This design was run with a modified .lib file in place of the original IHP SG13G2 PDK's. Gate delays, capacitances and power were changed (see the excerpt below), so these are not the results of the original IHP SG13G2. The PDK's .lef, .gds and wire RC files are unchanged.

$ cat src/rtl/serial_sub_ctrl.sv
// Bit-serial subtractor controller: streams operands LSB-first through an external
// 1-bit full-subtractor cell and assembles the difference and final borrow.
module serial_sub_ctrl #(
    parameter int WIDTH = 8
) (
    input  logic             clk,
    input  logic             rst,
    input  logic             start,
    input  logic [WIDTH-1:0] a_in,
    input  logic [WIDTH-1:0] b_in,
    output logic             busy,
    output logic             done,
    output logic [WIDTH-1:0] diff,
    output logic             borrow_out,
    output logic             sub_a,
    output logic             sub_b,
    output logic             sub_carry,
    input  logic             sub_our,
    input  logic             sub_next
);

    localparam int CW = (WIDTH > 2) ? $clog2(WIDTH) : 1;
    localparam logic [CW-1:0] LAST = CW'(WIDTH - 1);

    typedef enum logic [1:0] {
        IDLE,
        RUN,
        DONE
    } state_t;

    state_t           state;
    logic [WIDTH-1:0] a_sh;
    logic [WIDTH-1:0] b_sh;
    logic [WIDTH-1:0] work;
    logic             borrow_reg;
    logic [CW-1:0]    cnt;
    logic             running;

    // The cell only ever sees live operand bits while RUN; otherwise it is parked at zero.
    assign running   = (state == RUN);
    assign sub_a     = running & a_sh[0];
    assign sub_b     = running & b_sh[0];
    assign sub_carry = running & borrow_reg;

    always_ff @(posedge clk or posedge rst) begin
        if (rst) begin
            state      <= IDLE;
            a_sh       <= '0;
            b_sh       <= '0;
            work       <= '0;
            borrow_reg <= 1'b0;
            cnt        <= '0;
            busy       <= 1'b0;
            done       <= 1'b0;
            diff       <= '0;
            borrow_out <= 1'b0;
        end else begin
            case (state)
                IDLE: begin
                    done <= 1'b0;
                    if (start) begin
                        a_sh       <= a_in;
                        b_sh       <= b_in;
                        work       <= '0;
                        borrow_reg <= 1'b0;
                        cnt        <= '0;
                        busy       <= 1'b1;
                        state      <= RUN;
                    end
                end
                RUN: begin
                    work       <= {sub_our, work[WIDTH-1:1]};
                    borrow_reg <= sub_next;
                    a_sh       <= a_sh >> 1;
                    b_sh       <= b_sh >> 1;
                    cnt        <= cnt + 1'b1;
                    if (cnt == LAST) begin
                        // Final bit lands straight in the result together with the last borrow.
                        diff       <= {sub_our, work[WIDTH-1:1]};
                        borrow_out <= sub_next;
                        done       <= 1'b1;
                        cnt        <= '0;
                        state      <= DONE;
                    end
                end
                DONE: begin
                    done  <= 1'b0;
                    busy  <= 1'b0;
                    state <= IDLE;
                end
                default: begin
                    state <= IDLE;
                end
            endcase
        end
    end

endmodule

$ cat config.mk
export PLATFORM = ihp-sg13g2
export DESIGN_NAME = serial_sub_ctrl
export DESIGN_NICKNAME = d
export VERILOG_FILES = /design/src/rtl/serial_sub_ctrl.sv
export SDC_FILE = /design/constraint.sdc
export NUM_CORES = 1
export LEC_CHECK = 0
export BUFFER_PORTS_ARGS = -buffer_cell sg13g2_buf_2
export CAP_MARGIN = 20
export CORE_AREA = 20 20 102 122
export DETAILED_ROUTE_END_ITERATION = 10
export DIE_AREA = 0 0 122 142
export LIB_FILES = /design/modified/sg13g2_stdcell_typ_1p20V_25C.lib
export PLACE_DENSITY = 0.6
export SLEW_MARGIN = 20
export SYNTH_ARGS = -nofsm -noshare
export SYNTH_HDL_FRONTEND = slang
export SYNTH_SLANG_ARGS = --single-unit
$ cat constraint.sdc
create_clock -name clk -period 1.6 [get_ports clk]
set_input_delay 0.32 -clock clk [delete_from_list [all_inputs] [get_ports clk]]
set_output_delay 0.32 -clock clk [all_outputs]
set_load 0.1 [all_outputs]
$ cat ihp-sg13g2_excerpts/config.mk
# From ihp-sg13g2/config.mk (excerpt)
# The design's config.mk overrides what is set with ?=.
export DONT_USE_CELLS += \
sg13g2_lgcp_1 \
sg13g2_sighold \
sg13g2_slgcp_1 \
sg13g2_dfrbp_2
export CORE_MARGIN ?= 17.5
export PLACE_DENSITY ?= 0.65
export MIN_ROUTING_LAYER    ?= Metal2
export MAX_ROUTING_LAYER    ?= Metal5
$ cat ihp-sg13g2_excerpts/tech.lef
# From ihp-sg13g2/lef/sg13g2_tech.lef (excerpt)
LAYER Metal1
  TYPE ROUTING ;
  DIRECTION HORIZONTAL ;
  PITCH 0.42 ;
  WIDTH 0.16 ;
END Metal1
LAYER Metal2
  TYPE ROUTING ;
  DIRECTION VERTICAL ;
  PITCH 0.48 ;
  WIDTH 0.20 ;
END Metal2
LAYER Metal3
  TYPE ROUTING ;
  DIRECTION HORIZONTAL ;
  PITCH 0.42 ;
  WIDTH 0.20 ;
END Metal3
LAYER Metal4
  TYPE ROUTING ;
  DIRECTION VERTICAL ;
  PITCH 0.48 ;
  WIDTH 0.20 ;
END Metal4
LAYER Metal5
  TYPE ROUTING ;
  DIRECTION HORIZONTAL ;
  PITCH 0.42 ;
  WIDTH 0.20 ;
END Metal5
# From ihp-sg13g2/lef/sg13g2_stdcell.lef (excerpt)
SITE CoreSite
  CLASS CORE ;
  SIZE 0.48 BY 3.78 ;
END CoreSite
$ cat ihp-sg13g2_excerpts/setRC.tcl
# From ihp-sg13g2/setRC.tcl (excerpt)
# kohm/um and pF/um, for estimates until the routed wires are extracted.
set_layer_rc -layer Metal2 -resistance 2.53519E-03 -capacitance 1.69121E-04
set_layer_rc -layer Metal3 -resistance 1.54329E-03 -capacitance 1.82832E-04
set_layer_rc -layer Metal4 -resistance 6.31424E-04 -capacitance 1.66454E-04
set_layer_rc -layer Metal5 -resistance 6.84051E-04 -capacitance 8.57431E-05
set_wire_rc -signal -resistance 2.07259E-03 -capacitance 1.73072E-04
set_wire_rc -clock -resistance 2.48603E-03 -capacitance 1.44812E-04
$ cat ihp-sg13g2_excerpts/modified/cells.lib
/* Modified .lib (not the original IHP SG13G2 values) */
/* Excerpt of the modified library that the flow read. It holds, for a selection of cell families,
   the type with the most total area after synthesis (run 1). Some cells of the worst setup path
   after layout (run 1) are included. Some of that path's arcs have their delay table, with only the
   index points near the path's slews and loads. Further tables are examples, with their first few
   index points only. Other cells, attributes and tables are omitted. */
/* /design/modified/sg13g2_stdcell_typ_1p20V_25C.lib (modified) */
library (sg13g2_stdcell_typ_1p20V_25C) {
  delay_model : table_lookup;
  capacitive_load_unit (1,pf);
  leakage_power_unit : "1pW";
  time_unit : "1ns";
  voltage_unit : "1V";
  input_threshold_pct_fall : 50;
  input_threshold_pct_rise : 50;
  nom_voltage : 1.2;
  output_threshold_pct_fall : 50;
  output_threshold_pct_rise : 50;
  slew_lower_threshold_pct_fall : 20;
  slew_lower_threshold_pct_rise : 20;
  slew_upper_threshold_pct_fall : 80;
  slew_upper_threshold_pct_rise : 80;
  power_lut_template (POWER_7x7ds1) {
    variable_1 : input_transition_time;
    variable_2 : total_output_net_capacitance;
  }
  lu_table_template (TIMING_DELAY_7x7ds1) {
    variable_1 : input_net_transition;
    variable_2 : total_output_net_capacitance;
  }
  power_lut_template (passive_POWER_7x1ds1) {
    variable_1 : input_transition_time;
  }
  cell (sg13g2_a22oi_1) {
    area : 10.8486;
    cell_leakage_power : 68.0439;
    pin (Y) {
      direction : "output";
      function : "!((A1*A2)+(B1*B2))";
      timing () {
        related_pin : "A1";
        timing_sense : negative_unate;
        timing_type : combinational;
        cell_rise (TIMING_DELAY_7x7ds1) {
          index_1 ("0.0186, 0.0966, 0.174");
          index_2 ("0.001, 0.0234");
          values ( \
            "0.0546161, 0.187406", \
            "0.0828483, 0.221045", \
            "0.099637, 0.249045" \
          );
        }
      }
      internal_power () {
        related_pin : "B2";
        rise_power (POWER_7x7ds1) {
          index_1 ("0.0186, 0.0966");
          index_2 ("0.001, 0.0234, 0.039");
          values ( \
            "0.00323952, 0.00354542, 0.00353065", \
            "0.002908, 0.00326234, 0.00333798" \
          );
        }
      }
    }
    pin (A1) {
      direction : "input";
      capacitance : 0.00391055;
      rise_capacitance : 0.00388152;
      fall_capacitance : 0.00393958;
    }
    pin (A2) {
      direction : "input";
      capacitance : 0.00390057;
      rise_capacitance : 0.0039653;
      fall_capacitance : 0.00383586;
    }
    pin (B1) {
      direction : "input";
      capacitance : 0.00382772;
      rise_capacitance : 0.00400056;
      fall_capacitance : 0.00365488;
    }
    pin (B2) {
      direction : "input";
      capacitance : 0.00379939;
      rise_capacitance : 0.00387928;
      fall_capacitance : 0.00371952;
    }
  }
  cell (sg13g2_and2_1) {
    area : 9.072;
    cell_leakage_power : 74.3094;
    pin (X) {
      direction : "output";
      function : "(A*B)";
      timing () {
        related_pin : "B";
        timing_sense : positive_unate;
        timing_type : combinational;
        cell_rise (TIMING_DELAY_7x7ds1) {
          index_1 ("0.0966, 0.174, 0.3294");
          index_2 ("0.001, 0.0234");
          values ( \
            "0.0987285, 0.166272", \
            "0.119174, 0.187879", \
            "0.148666, 0.219819" \
          );
        }
      }
    }
    pin (A) {
      direction : "input";
      capacitance : 0.00312735;
      rise_capacitance : 0.00312958;
      fall_capacitance : 0.00312511;
    }
    pin (B) {
      direction : "input";
      capacitance : 0.00311943;
      rise_capacitance : 0.00318508;
      fall_capacitance : 0.00305377;
    }
  }
  cell (sg13g2_buf_2) {
    area : 9.072;
    pin (X) {
      direction : "output";
      function : "A";
      timing () {
        related_pin : "A";
        timing_sense : positive_unate;
        timing_type : combinational;
        cell_rise (TIMING_DELAY_7x7ds1) {
          index_1 ("0.0186, 0.0966");
          index_2 ("0.078, 0.1296");
          values ( \
            "0.164868, 0.23466", \
            "0.202187, 0.271931" \
          );
        }
      }
    }
    pin (A) {
      direction : "input";
      capacitance : 0.00275022;
      rise_capacitance : 0.00279615;
      fall_capacitance : 0.0027043;
    }
  }
  cell (sg13g2_buf_8) {
    area : 23.5872;
    cell_leakage_power : 332.491;
    pin (X) {
      direction : "output";
      function : "A";
    }
    pin (A) {
      direction : "input";
      capacitance : 0.00899407;
      rise_capacitance : 0.00914429;
      fall_capacitance : 0.00884386;
    }
  }
  cell (sg13g2_dfrbpq_1) {
    area : 48.9888;
    cell_leakage_power : 357.361;
    pin (Q) {
      direction : "output";
      function : "IQ";
      timing () {
        related_pin : "CLK";
        timing_sense : non_unate;
        timing_type : rising_edge;
        cell_rise (TIMING_DELAY_7x7ds1) {
          index_1 ("0.0186, 0.0966, 0.174");
          index_2 ("0.001, 0.0234, 0.039");
          values ( \
            "0.110982, 0.157305, 0.188059", \
            "0.137657, 0.184388, 0.215225", \
            "0.155882, 0.202527, 0.233356" \
          );
        }
      }
    }
    pin (CLK) {
      direction : "input";
      capacitance : 0.00282507;
      rise_capacitance : 0.00302874;
      fall_capacitance : 0.00258746;
      internal_power () {
        rise_power (passive_POWER_7x1ds1) {
          index_1 ("0.0186, 0.0966");
          values ( \
            "0.0134771, 0.0130058" \
          );
        }
      }
    }
    pin (D) {
      direction : "input";
      capacitance : 0.00144801;
      rise_capacitance : 0.00143772;
      fall_capacitance : 0.00145831;
    }
    pin (RESET_B) {
      direction : "input";
      capacitance : 0.00518839;
      rise_capacitance : 0.00519852;
      fall_capacitance : 0.00517995;
    }
    ff (IQ,IQN) {
      clear : "RESET_B'";
      clocked_on : "CLK";
      next_state : "D";
    }
  }
  cell (sg13g2_inv_1) {
    area : 5.4432;
    cell_leakage_power : 30.8716;
    pin (Y) {
      direction : "output";
      function : "!(A)";
      timing () {
        related_pin : "A";
        timing_sense : negative_unate;
        timing_type : combinational;
        cell_fall (TIMING_DELAY_7x7ds1) {
          index_1 ("0.0186, 0.0966, 0.174");
          index_2 ("0.001, 0.0234");
          values ( \
            "0.013521, 0.0490608", \
            "0.0269853, 0.080138", \
            "0.0342766, 0.103289" \
          );
        }
      }
    }
    pin (A) {
      direction : "input";
      capacitance : 0.00283878;
      rise_capacitance : 0.00289001;
      fall_capacitance : 0.00278755;
    }
  }
  cell (sg13g2_mux2_1) {
    area : 18.144;
    cell_leakage_power : 140.413;
    pin (X) {
      direction : "output";
      function : "(!S*A0)+(S*A1)";
      timing () {
        related_pin : "A0";
        timing_sense : positive_unate;
        timing_type : combinational;
        cell_rise (TIMING_DELAY_7x7ds1) {
          index_1 ("0.0186, 0.0966, 0.174");
          index_2 ("0.001, 0.0234, 0.039");
          values ( \
            "0.0583219, 0.110455, 0.143224", \
            "0.0845385, 0.136917, 0.169757", \
            "0.102379, 0.155416, 0.188362" \
          );
        }
      }
      internal_power () {
        related_pin : "S";
        rise_power (POWER_7x7ds1) {
          index_1 ("0.0186, 0.0966");
          index_2 ("0.001, 0.0234");
          values ( \
            "0.0111644, 0.0116326", \
            "0.0110521, 0.0114965" \
          );
        }
      }
    }
    pin (A0) {
      direction : "input";
      capacitance : 0.00316983;
      rise_capacitance : 0.00321823;
      fall_capacitance : 0.00312141;
    }
    pin (A1) {
      direction : "input";
      capacitance : 0.00328846;
      rise_capacitance : 0.00333667;
      fall_capacitance : 0.00324024;
    }
    pin (S) {
      direction : "input";
      capacitance : 0.00575735;
      rise_capacitance : 0.00581011;
      fall_capacitance : 0.00570459;
    }
  }
  cell (sg13g2_nand2b_1) {
    area : 9.072;
    cell_leakage_power : 73.3123;
    pin (Y) {
      direction : "output";
      function : "!(!A_N*B)";
      timing () {
        related_pin : "A_N";
        timing_sense : positive_unate;
        timing_type : combinational;
        cell_rise (TIMING_DELAY_7x7ds1) {
          index_1 ("0.0186, 0.0966");
          index_2 ("0.001, 0.0234, 0.039");
          values ( \
            "0.0546944, 0.123441, 0.169138", \
            "0.0897132, 0.159059, 0.204953" \
          );
        }
      }
    }
    pin (A_N) {
      direction : "input";
      capacitance : 0.00221976;
      rise_capacitance : 0.00224938;
      fall_capacitance : 0.00219014;
    }
    pin (B) {
      direction : "input";
      capacitance : 0.00299512;
      rise_capacitance : 0.00311227;
      fall_capacitance : 0.00287797;
    }
  }
  cell (sg13g2_nor2_1) {
    area : 7.2576;
    cell_leakage_power : 73.8019;
    pin (Y) {
      direction : "output";
      function : "!(A+B)";
      timing () {
        related_pin : "A";
        timing_sense : negative_unate;
        timing_type : combinational;
        cell_rise (TIMING_DELAY_7x7ds1) {
          index_1 ("0.0186, 0.0966");
          index_2 ("0.001, 0.0234, 0.039");
          values ( \
            "0.0419479, 0.172917, 0.262696", \
            "0.0656106, 0.20404, 0.294121" \
          );
        }
      }
    }
    pin (A) {
      direction : "input";
      capacitance : 0.00364882;
      rise_capacitance : 0.00361462;
      fall_capacitance : 0.00368302;
    }
    pin (B) {
      direction : "input";
      capacitance : 0.00350287;
      rise_capacitance : 0.00359132;
      fall_capacitance : 0.00341441;
    }
  }
  cell (sg13g2_o21ai_1) {
    area : 9.072;
    cell_leakage_power : 89.9144;
    pin (Y) {
      direction : "output";
      function : "!((A1+A2)*B1)";
      timing () {
        related_pin : "A1";
        timing_sense : negative_unate;
        timing_type : combinational;
        cell_rise (TIMING_DELAY_7x7ds1) {
          index_1 ("0.0186, 0.0966, 0.174");
          index_2 ("0.001, 0.0234, 0.039");
          values ( \
            "0.0521364, 0.174429, 0.258168", \
            "0.0743717, 0.199705, 0.283664", \
            "0.0888295, 0.221337, 0.305603" \
          );
        }
      }
    }
    pin (A1) {
      direction : "input";
      capacitance : 0.00414701;
      rise_capacitance : 0.00426094;
      fall_capacitance : 0.00403307;
    }
    pin (A2) {
      direction : "input";
      capacitance : 0.00410894;
      rise_capacitance : 0.00433887;
      fall_capacitance : 0.003879;
    }
    pin (B1) {
      direction : "input";
      capacitance : 0.00394784;
      rise_capacitance : 0.00405853;
      fall_capacitance : 0.00383716;
    }
  }
}
(results with the modified .lib)
---- The excerpt's cells in the synthesized netlist (run 1) ----
cells by type
  cell type        number  area of all instances (um^2)
  dfrbpq_1         40      1959.6
  mux2_1           36      653.2
  a22oi_1          12      130.2
  inv_1            15      81.6
  buf_8            2       47.2
  o21ai_1          5       45.4
  nand2b_1         4       36.3
  and2_1           3       27.2
  buf_2            2       18.1
  nor2_1           2       14.5
  other types (9)  11      132.5
  total            132     3145.7

---- Cell delays on the worst setup path of the routed design (run 1) ----
Loads are pin plus wire capacitance. Wire resistance can move a delay away from a plain table lookup.
launch
  kind .................................... register -> output
  clock arrival at the launching flip-flop .. 0.2156 ns
arc by arc
  cell type  arc     transitions  input wire delay (ns)  slew at the input (ns)  load (pF)  arc delay (ns)  output arrival (ns)
  dfrbpq_1   CLK->Q  rise->rise   0.0000                 0.0378                  0.0322     0.1812          0.3967
  inv_1      A->Y    rise->fall   0.0000                 0.0964                  0.0120     0.0529          0.4497
  nor2_1     A->Y    fall->rise   0.0000                 0.0387                  0.0280     0.2073          0.6570
  and2_1     B->X    rise->rise   0.0001                 0.2422                  0.0040     0.1415          0.7986
  buf_2      A->X    rise->rise   0.0000                 0.0342                  0.1053     0.2076          1.0062
end of the path
  data arrival time ....................... 1.0086 ns
  required time ........................... 1.2800 ns
  path slack .............................. 0.2714 ns

(results with the modified .lib)
==> impl_summary.log, run 1 <==
INFO  metric synth_nets = 153
INFO  metric synth-seq-cells = 40
INFO  metric post_synthesis_cell_type_with_the_largest_combined_area = sg13g2_dfrbpq_1
INFO  metric insertion_delay = 0.22 ns
INFO  metric total_leakage_power = 185 nW
INFO  metric setup-tns-final = 0 ns
INFO  metric synth_common_cells = 40 x sg13g2_dfrbpq_1, 36 x sg13g2_mux2_1, 15 x sg13g2_inv_1
INFO  metric drt_pre_antenna_iters = 4
INFO  metric dpl_worst_slack = 0.471 ns
INFO  metric first_global_vias = 1237
INFO  metric ant_diodes = 0
INFO  metric min_from = cnt[2]
INFO  metric fmaxAchievable = 753 MHz
INFO  metric power.clock.fraction = 0.094
INFO  metric power_density = 1290 nW/um2
INFO  metric setup_slack = 0.271 ns
INFO  metric yosysWarnings = 1
INFO  metric finalWorstPathRequiredPeriod = 1.33 ns
INFO  metric tightestPinTransition = 0.321 ns
INFO  metric report.final.setup_viol = 0
INFO  metric filler_cell_count = 478
INFO  metric path_clk_slew = 0.04 ns
INFO  metric cts_buffer_depth = 2
INFO  metric power.combinational.fraction = 0.355
INFO  metric vias = 1100
INFO  metric track_usage = 0.0439
INFO  metric routedLengthmetal2 = 2.91 mm
INFO  metric critical_path_arrival = 1.01 ns
INFO  metric slew_viol_final = 0
INFO  metric flow.area_growth_from_synthesis = 13.8%
INFO  metric tritoncts.num_buffers = 9
INFO  metric power.internal = 0.00328 W
INFO  metric antenna_found_initial = 0
INFO  metric h-tree-depth = 3
INFO  metric vias_per_cell = 6.08
INFO  metric wl = 5.03 mm
INFO  metric dp_hpwl = 3.90 mm
INFO  metric cts_root_buf = sg13g2_buf_4
INFO  metric die_h = 142 um
INFO  metric yosys.cell_count.top_type = sg13g2_dfrbpq_1
INFO  metric synth.cell_area = 3150 um2
INFO  metric netlist.area_leader.share = 0.623
INFO  metric die_w = 122 um
INFO  metric rsz_0062_raised_after_global_routing = no
INFO  metric dr_wl_metal3 = 2.09 mm
INFO  metric port_buffers = 34
INFO  metric floorplan.die_area = 17300 um2
INFO  metric worstSetupEndpointType = output pin
INFO  metric antenna_violating_nets_post_route = 0
INFO  metric critPathLaunchType = flip-flop
INFO  metric place_area = 3450 um2
INFO  metric synth_comb_area_leader = multiplexers
INFO  metric synth_compound_area_frac = 0.0627
INFO  metric final.period_utilization = 0.830
INFO  metric initial_core_util = 0.392
INFO  metric fraction_of_layout_cells_with_a_size_suffix_above_1 = 0.260
INFO  metric synth_xor_xnor_area_share = 0
INFO  metric worst_slew_margin_rel = 0.872
INFO  metric pwr-share-seq = 0.551
INFO  metric power.ir.vdd_worst = 6.26 mV
INFO  metric cts_tree = built
INFO  metric reg2reg_to = borrow_out
INFO  metric timing_hold_violations_final = 0
INFO  metric taps = 0
INFO  metric stdcell_area = 3580 um2
INFO  metric synth.distinct_cells = 19
INFO  metric highest_fanout_seen_on_the_critical_path = 7
INFO  metric post_synth_mux_area_share = 0.214
INFO  metric cts_num_sinks = 40
INFO  metric detailroute.wirelength.metal4 = 21 um
INFO  metric drv_fanout = 0
INFO  metric placedCellCount = 172
INFO  metric rr_startpoint = state[0]
INFO  metric timing.reg2reg.worst_path_depth = 4
INFO  metric finalWeightedCongestion = 0.487
INFO  metric postSynthCellCount = 132
INFO  metric cts.repair.resized = 0
INFO  metric dr.first_iter.drc_count = 71
INFO  metric synthTopCellsByArea = sg13g2_dfrbpq_1 62%, sg13g2_mux2_1 21%, sg13g2_a22oi_1 4.1%
INFO  metric worst_hold_path_type = flip-flop to flip-flop
INFO  metric switching_part_of_the_total = 0.289
INFO  metric fin_nets = 204
INFO  metric grt.overflow.total = 0
INFO  metric std_cell_rows = 26
INFO  metric max_cap_viol_count = 0
INFO  metric p_sw = 0.00133 W
INFO  metric worst_hold_path.num_cells = 1
INFO  metric post-route-drc-count = 0
INFO  metric skew = 0.00477 ns
INFO  metric final_cells = 181
INFO  metric pin_count_of_the_biggest_net_entering_global_routing = 9
INFO  metric setup_crit_path_kind = flip-flop to output pin
INFO  metric avgSynthCellArea = 23.8 um2
INFO  metric layout_top_registers = a_sh x8, b_sh x8, diff x8
INFO  metric post_cts.repair.setup_buffers = 0
INFO  metric post_drt_wl_per_cell = 27.8 um
INFO  metric required = 1.28 ns
INFO  metric cts_hold_repair.buffers = 0
INFO  metric fp.coreArea = 8020 um2
INFO  metric whs_endpoint = cnt[2]
INFO  metric design.portCount = 35
INFO  metric run_status = finished clean
INFO  metric grt_first_pass_wirelength = 7.94 mm
INFO  metric postSynth.topFlopCell = sg13g2_dfrbpq_1
INFO  metric reg2reg_setup_slack = 0.56 ns
INFO  metric yosys.area_share.simple = 0.0398
INFO  metric synth.yosys.seq_area_share = 0.623
==> worst max path at each step <==
stage / start / end / slack, ns
finish: state[0] / sub_carry / 0.27
global route: state[0] / sub_a / 0.19
CTS: state[0] / sub_a / 0.26
detailed placement: start / work[2] / 0.47
global placement: start / borrow_reg / 0.51
floorplan: state[0] / sub_a / 0.48
==> power by group through the flow <==
stage	Sequential (W)	Combinational [W]	Clock, W
final	0.00254	0.00164	0.000432
after global routing	0.00257	0.00174	0.000487
after CTS	0.00255	0.00166	0.000446
after detailed placement	0.00257	0.00165	0
after global placement	0.00255	0.00163	0
after floorplan	0.00291	0.00105	0
==> cells in the final DEF (no fill, tap or decap), drive strengths merged <==
| master | count |
|---|---|
| a21o | 1 |
| a21oi | 1 |
| nand4 | 1 |
| and2 | 3 |
| buf | 56 |
| o21ai | 5 |
| a22oi | 12 |
| mux2 | 37 |
| nand2b | 4 |
| nor2 | 3 |
| inv | 15 |
| nor2b | 1 |
| nand3 | 1 |
| nand2 | 1 |
| dfrbpq | 40 |
==> logic make-up (layout without fill, tap and decap cells) <==
family,Yosys count,count (layout)
AO/OA/AOI/OAI,19,19
buffers and inverters,22,71
flip-flops,40,40
multiplexers,37,37
AND/OR/NAND/NOR,14,14
==> layer usage <==
metal   global-route usage  part of all wire  up-vias
Metal3              0.0621              0.42        8
Metal4                   0            0.0042        0
Metal2               0.120              0.58      500
Metal5                   0                 0        -
Metal1                   -                 -      592
==> through the flow <==
step | util | hold WS [ns] | power, W
after global placement | 0.430 | 0.207 | 0.00419
after detailed placement | 0.430 | 0.209 | 0.00422
final | 0.446 | 0.221 | 0.00461
after global routing | 0.446 | 0.234 | 0.00480
after CTS | 0.446 | 0.223 | 0.00465
after floorplan | - | 0.196 | 0.00396
==> worst max-delay path, cell delays in order, from the launching register on <==
cell	delay (ns)
sg13g2_dfrbpq_1	0.18
sg13g2_inv_1	0.05
sg13g2_nor2_1	0.21
sg13g2_and2_1	0.14
sg13g2_buf_2	0.21
==> area by class of cell <==
class | count | area (um2) | area share
clock buffers | 9 | 131 | 0.0365
inverters | 15 | 81.6 | 0.0228
multi-input cells | 70 | 996 | 0.278
flip-flops and latches | 40 | 1960 | 0.547
repair buffers | 47 | 412 | 0.115
Power figures use the tool's default switching activity.
==> run 2: changes to the inputs <==
==> constraint.sdc (replaced) <==
create_clock -name clk -period 1.35 [get_ports clk]
set_input_delay 0.27 -clock clk [delete_from_list [all_inputs] [get_ports clk]]
set_output_delay 0.27 -clock clk [all_outputs]
set_load 0.1 [all_outputs]
(results with the modified .lib)
==> impl_summary.log, run 2 (synthesis results as in run 1) <==
INFO  metric rsz_0062_raised_after_global_routing = no
INFO  metric vias_per_cell = 6.07 (about the same)
INFO  metric dp_hpwl = 3.89 mm (-0.36%)
INFO  metric fmaxAchievable = 850 MHz
INFO  metric filler_cell_count = 493 (+3.1%)
INFO  metric worst_slew_margin_rel = 0.909 (+0.0367)
INFO  metric layout_top_registers = a_sh x8, b_sh x8, diff x8
INFO  metric worstSetupEndpointType = output pin
INFO  metric fin_nets = 205 (+0.49%)
INFO  metric grt_first_pass_wirelength = 7.93 mm (-0.18%)
INFO  metric run_status = finished clean
INFO  metric first_global_vias = 1248 (+0.89%)
INFO  metric die_w = 122 um (unchanged)
INFO  metric cts_num_sinks = 40 (unchanged)
INFO  metric drt_pre_antenna_iters = 4 (unchanged)
INFO  metric design.portCount = 35 (unchanged)
INFO  metric max_cap_viol_count = 0 (unchanged)
INFO  metric required = 1.08 ns (-0.20 ns)
INFO  metric multiInputGateArea = 1000 um2 (+0.36%)
INFO  metric timing_hold_violations_final = 0 (unchanged)
INFO  metric slew_viol_final = 0 (unchanged)
INFO  metric taps = 0 (unchanged)
INFO  metric std_cell_rows = 26 (unchanged)
INFO  metric register_area = 1960 um2 (unchanged)
INFO  metric floorplan.die_area = 17300 um2 (unchanged)
INFO  metric path_clk_slew = 0.04 ns (about the same)
INFO  metric antenna_violating_nets_post_route = 0 (unchanged)
INFO  metric h-tree-depth = 3 (unchanged)
INFO  metric cts_tree = built
INFO  metric port_buffers = 34 (unchanged)
INFO  metric cts_buffer_depth = 2 (unchanged)
INFO  metric total_leakage_power = 183 nW (-1.2%)
INFO  metric critPathLaunchType = flip-flop
INFO  metric max_stage_delay = 0.20 ns (about the same)
INFO  metric power.ir.vdd_worst = 8.19 mV (+31%)
INFO  metric cts_root_buf = sg13g2_buf_4
INFO  metric ant_diodes = 0 (unchanged)
INFO  metric critical_path_arrival = 0.91 ns (-0.10 ns)
INFO  metric place_area = 3450 um2 (+0.11%)
INFO  metric skew = 0.00226 ns (-0.00252 ns)
INFO  metric commonest_non_fill_non_tap_cell_in_the_layout = sg13g2_dfrbpq_1
INFO  metric fraction_of_layout_cells_with_a_size_suffix_above_1 = 0.269 (+0.00956)
INFO  metric post_drt_wl_per_cell = 28.1 um (+1.1%)
INFO  metric power_density = 1530 nW/um2 (+18%)
INFO  metric track_usage = 0.0441 (+0.000241)
INFO  metric finalWorstPathRequiredPeriod = 1.18 ns
INFO  metric stdcell_area = 3590 um2 (+0.20%)
INFO  metric antenna_found_initial = 0 (unchanged)
INFO  metric flow.area_growth_from_synthesis = 14.0%
INFO  metric wl = 5.11 mm (+1.7%)
INFO  metric post-route-drc-count = 0 (unchanged)
INFO  metric cts_hold_repair.buffers = 0 (unchanged)
INFO  metric tightestPinTransition = 0.229 ns (-0.0919 ns)
INFO  metric fp.coreArea = 8020 um2 (unchanged)
INFO  metric highest_fanout_seen_on_the_critical_path = 7 (unchanged)
INFO  metric setup-tns-final = 0 ns (unchanged)
INFO  metric grt.overflow.total = 0 (unchanged)
INFO  metric setup_crit_path_kind = flip-flop to output pin
INFO  metric final.period_utilization = 0.871
INFO  metric die_h = 142 um (unchanged)
INFO  metric insertion_delay = 0.22 ns (about the same)
INFO  metric initial_core_util = 0.392 (unchanged)
INFO  metric report.final.setup_viol = 0 (unchanged)
INFO  metric dr.first_iter.drc_count = 68 (-4.2%)
INFO  metric cp_top_family = buffers and inverters
INFO  metric top_library_cells_by_usage_in_the_layout_fill_and_taps_aside = 40 x sg13g2_dfrbpq_1, 37 x sg13g2_buf_2, 36 x sg13g2_mux2_1, 15 x sg13g2_inv_1, 12 x sg13g2_a22oi_1
INFO  metric critical_path.n_buffers_inverters = 2 (unchanged)
INFO  metric drv_fanout = 0 (unchanged)
INFO  metric vias = 1105 (+0.45%)
INFO  metric tritoncts.num_buffers = 9 (unchanged)
INFO  metric crit_chain = inv_1, nor2_2, and2_1, buf_2
INFO  metric reg2reg_setup_slack = 0.43 ns (-0.13 ns)
INFO  metric timing.critical_path.slowest_stage_cell = sg13g2_buf_2
INFO  metric worst_hold_path_type = input pin to flip-flop
INFO  metric pin_count_of_the_biggest_net_entering_global_routing = 9 (unchanged)
INFO  metric finalWeightedCongestion = 0.488 (+0.16%)
[run 2: cell types whose count changed in the layout (fill, tap and decap cells not counted), sizes merged]
cell	previous run	this run
buf	56	57
[run 2: worst reg2reg max path: stages (launching register included)]
cell and delay, ns:
sg13g2_dfrbpq_1 0.18, sg13g2_nand4_1 0.20, sg13g2_nor2_2 0.13, sg13g2_buf_2 0.18, sg13g2_mux2_1 0.14
[run 2: final timing paths]
kind | start | depth (start not counted) | endpoint
max in group asynchronous | rst | 3 | state[0]
max | state[0] | 4 | sub_a
min in group asynchronous | rst | 2 | work[3]
max reg2reg | state[0] | 4 | borrow_out
min | b_in[7] | 3 | b_sh[7]
min reg2reg | cnt[2] | 1 | cnt[2]
[run 2: repair_timing]
item | CTS | global route
endpoints found under the setup margin | 0 | 2
setup buffers | 0 | 0
gates resized for setup | 0 | 1
[run 2: layout make-up]
type,instances,share of cell area
Timing Repair Buffer,48,0.116
Inverter,15,0.0228
Multi-Input combinational cell,70,0.279
Clock buffer,9,0.0364
Sequential cell,40,0.546
[run 2: layer usage]
layer / global-route usage / wire [um] / vias to the layer above
Metal5: 0 / 0 / -
Metal4: 0 / 69 / 0
Metal3: 0.0657 / 2190 / 9
Metal2: 0.116 / 2850 / 503
Metal1: - / - / 593
[run 2: where the power goes]
group / internal (W) / switching (W)
Sequential: 0.00280 / 0.000215
Combinational: 0.000829 / 0.00111
Clock: 0.000256 / 0.000258
[run 2: stage by stage]
stage | instances | util | power [W] | worst slack, ns | hold WS, ns
floorplan | 132 | - | 0.00469 | 0.280 | 0.196
global placement | 173 | 0.431 | 0.00496 | 0.333 | 0.208
detailed placement | 173 | 0.431 | 0.00500 | 0.300 | 0.210
CTS | 182 | 0.447 | 0.00551 | 0.0536 | 0.197
global route | 182 | 0.447 | 0.00569 | 0.0971 | 0.196
finish | 182 | 0.447 | 0.00547 | 0.174 | 0.209
==> run 3: changes to the inputs <==
--- a/config.mk
+++ b/config.mk
@@ -5,13 +5,13 @@
 export SDC_FILE = /design/constraint.sdc
 export NUM_CORES = 1
 export LEC_CHECK = 0
-export BUFFER_PORTS_ARGS = -buffer_cell sg13g2_buf_2
+export BUFFER_PORTS_ARGS = -buffer_cell sg13g2_buf_4
 export CAP_MARGIN = 20
 export CORE_AREA = 20 20 102 122
 export DETAILED_ROUTE_END_ITERATION = 10
 export DIE_AREA = 0 0 122 142
 export LIB_FILES = /design/modified/sg13g2_stdcell_typ_1p20V_25C.lib
-export PLACE_DENSITY = 0.6
+export PLACE_DENSITY = 0.58
 export SLEW_MARGIN = 20
 export SYNTH_ARGS = -nofsm -noshare
 export SYNTH_HDL_FRONTEND = slang
(results with the modified .lib)
==> impl_summary.log, run 3 (synthesis results as in run 1) <==
INFO  metric h-tree-depth = 3 (unchanged)
INFO  metric setup_crit_path_kind = flip-flop to output pin
INFO  metric post-layout-total-power = 0.00558 W (+2.0%)
INFO  metric highest_fanout_seen_on_the_critical_path = 7 (unchanged)
INFO  metric die_h = 142 um (unchanged)
INFO  metric port_buffers = 34 (unchanged)
INFO  metric tritoncts.num_buffers = 9 (unchanged)
INFO  metric cts_hold_repair.buffers = 0 (unchanged)
INFO  metric post_cts.repair.setup_buffers = 0 (unchanged)
INFO  metric floorplan.die_area = 17300 um2 (unchanged)
INFO  metric worst_hold_path_type = input pin to flip-flop
INFO  metric power.ir.vdd_worst = 4.87 mV (-41%)
INFO  metric taps = 0 (unchanged)
INFO  metric drt_pre_antenna_iters = 2 (-2)
INFO  metric finalWeightedCongestion = 0.478 (-2.1%)
INFO  metric max_cap_viol_count = 0 (unchanged)
INFO  metric cts_tree = built
INFO  metric ant_diodes = 0 (unchanged)
INFO  metric power_density = 1480 nW/um2 (-3.2%)
INFO  metric worst_slew_margin_rel = 0.901 (-0.00814)
INFO  metric initial_core_util = 0.392 (unchanged)
INFO  metric path_clk_slew = 0.04 ns (about the same)
INFO  metric run_status = finished clean
INFO  metric die_w = 122 um (unchanged)
INFO  metric top_library_cells_by_usage_in_the_layout_fill_and_taps_aside = 43 x sg13g2_buf_4, 40 x sg13g2_dfrbpq_1, 36 x sg13g2_mux2_1, 15 x sg13g2_inv_1, 12 x sg13g2_a22oi_1
INFO  metric fraction_of_layout_cells_with_a_size_suffix_above_1 = 0.286 (+0.0165)
INFO  metric antenna_violating_nets_post_route = 0 (unchanged)
INFO  metric vias = 1080 (-2.3%)
INFO  metric track_usage = 0.0448 (+0.000662)
INFO  metric crit_chain = inv_1, nor2_2, and2_1, buf_4
INFO  metric commonest_non_fill_non_tap_cell_in_the_layout = sg13g2_buf_4
INFO  metric antenna_found_initial = 0 (unchanged)
INFO  metric setup-tns-final = 0 ns (unchanged)
INFO  metric cts_root_buf = sg13g2_buf_4
INFO  metric report.final.setup_viol = 0 (unchanged)
INFO  metric critical_path_arrival = 0.89 ns (-0.02 ns)
INFO  metric rr_startpoint = state[0]
INFO  metric min_from = b_in[7]
INFO  metric tightestPinTransition = 0.249 ns (+0.0204 ns)
INFO  metric fin_nets = 205 (unchanged)
INFO  metric cts_buffer_depth = 2 (unchanged)
INFO  metric timing_hold_violations_final = 0 (unchanged)
INFO  metric timing.critical_path.slowest_stage_cell = sg13g2_dfrbpq_1
INFO  metric startpoint = state[0]
INFO  metric post-route-drc-count = 0 (unchanged)
INFO  metric dr.first_iter.drc_count = 83 (+22%)
INFO  metric grt_first_pass_wirelength = 8.03 mm (+1.3%)
INFO  metric required = 1.08 ns (about the same)
INFO  metric hold_slack = 0.202 ns (-0.00688 ns)
INFO  metric design.portCount = 35 (unchanged)
INFO  metric dpl_worst_slack = 0.314 ns (+0.0134 ns)
INFO  metric layout_top_registers = a_sh x8, b_sh x8, diff x8
INFO  metric std_cell_rows = 26 (unchanged)
INFO  metric final.period_utilization = 0.857 (-0.0143)
INFO  metric first_global_vias = 1251 (+0.24%)
INFO  metric rsz_0062_raised_after_global_routing = no
INFO  metric flow.area_growth_from_synthesis = 20.1%
INFO  metric fmaxAchievable = 864 MHz (+1.7%)
INFO  metric cts.repair.resized = 0 (unchanged)
INFO  metric setup_slack = 0.193 ns (+0.0193 ns)
INFO  metric dp_hpwl = 3.83 mm (-1.4%)
INFO  metric fp.coreArea = 8020 um2 (unchanged)
INFO  metric insertion_delay = 0.22 ns (about the same)
INFO  metric total_leakage_power = 179 nW (-2.1%)
INFO  metric finalWorstPathRequiredPeriod = 1.16 ns (-0.0193 ns)
INFO  metric slew_viol_final = 0 (unchanged)
INFO  metric grt.overflow.total = 0 (unchanged)
INFO  metric skew = 0.00180 ns (-0.000460 ns)
INFO  metric vias_per_cell = 5.93 (-2.3%)
INFO  metric max_stage_delay = 0.18 ns (-0.02 ns)
INFO  metric cts_num_sinks = 40 (unchanged)
INFO  metric wl = 5.04 mm (-1.4%)
INFO  metric drv_fanout = 0 (unchanged)
INFO  metric pin_count_of_the_biggest_net_entering_global_routing = 9 (unchanged)
INFO  metric critPathLaunchType = flip-flop
INFO  metric post_drt_wl_per_cell = 27.7 um (-1.4%)
INFO  metric worstSetupEndpointType = output pin
[run 3: routing by layer]
layer / wire length [um] / global-route usage
Metal5: 0 / 0
Metal4: 7 / 0
Metal3: 2190 / 0.0691
Metal2: 2850 / 0.115
[run 3: power breakdown]
part / total, W / internal [W] / switching, W
logic: 0.00205 / 0.000933 / 0.00112
registers: 0.00302 / 0.00280 / 0.000213
clock network: 0.000513 / 0.000256 / 0.000257
total: 0.00558 / 0.00399 / 0.00159
[run 3: final cells by class]
type                    count  area, um2
fillers                   472       4240
repair buffers             48        606
multi-input cells          70       1000
inverters                  15       81.6
clock buffers               9        131
flip-flops and latches     40       1960
[run 3: per-stage QoR]
stage,area [um2],cells,util
2_1_floorplan,3150,132,-
3_3_place_gp,3640,173,0.454
3_5_place_dp,3640,173,0.454
4_1_cts,3770,182,0.471
5_1_grt,3780,182,0.471
6_report,3780,182,0.471
[run 3: path summary, 6_finish.rpt]
kind | end | slack (ns) | cells past startpoint
worst max-delay path | sub_b | 0.19 | 4
worst min-delay path | b_sh[7] | 0.20 | 3
worst max register to register | diff[3] | 0.36 | 4
worst min register to register | cnt[2] | 0.22 | 1
max in group asynchronous | work[5] | 0.73 | 4
min in group asynchronous | b_sh[6] | 0.28 | 2
[run 3: critical path, delay by kind of cell (launching register included)]
kind	cells	cell delay [ns]
flip-flops	1	0.18
AND/OR/NAND/NOR	2	0.27
buffers and inverters	2	0.22
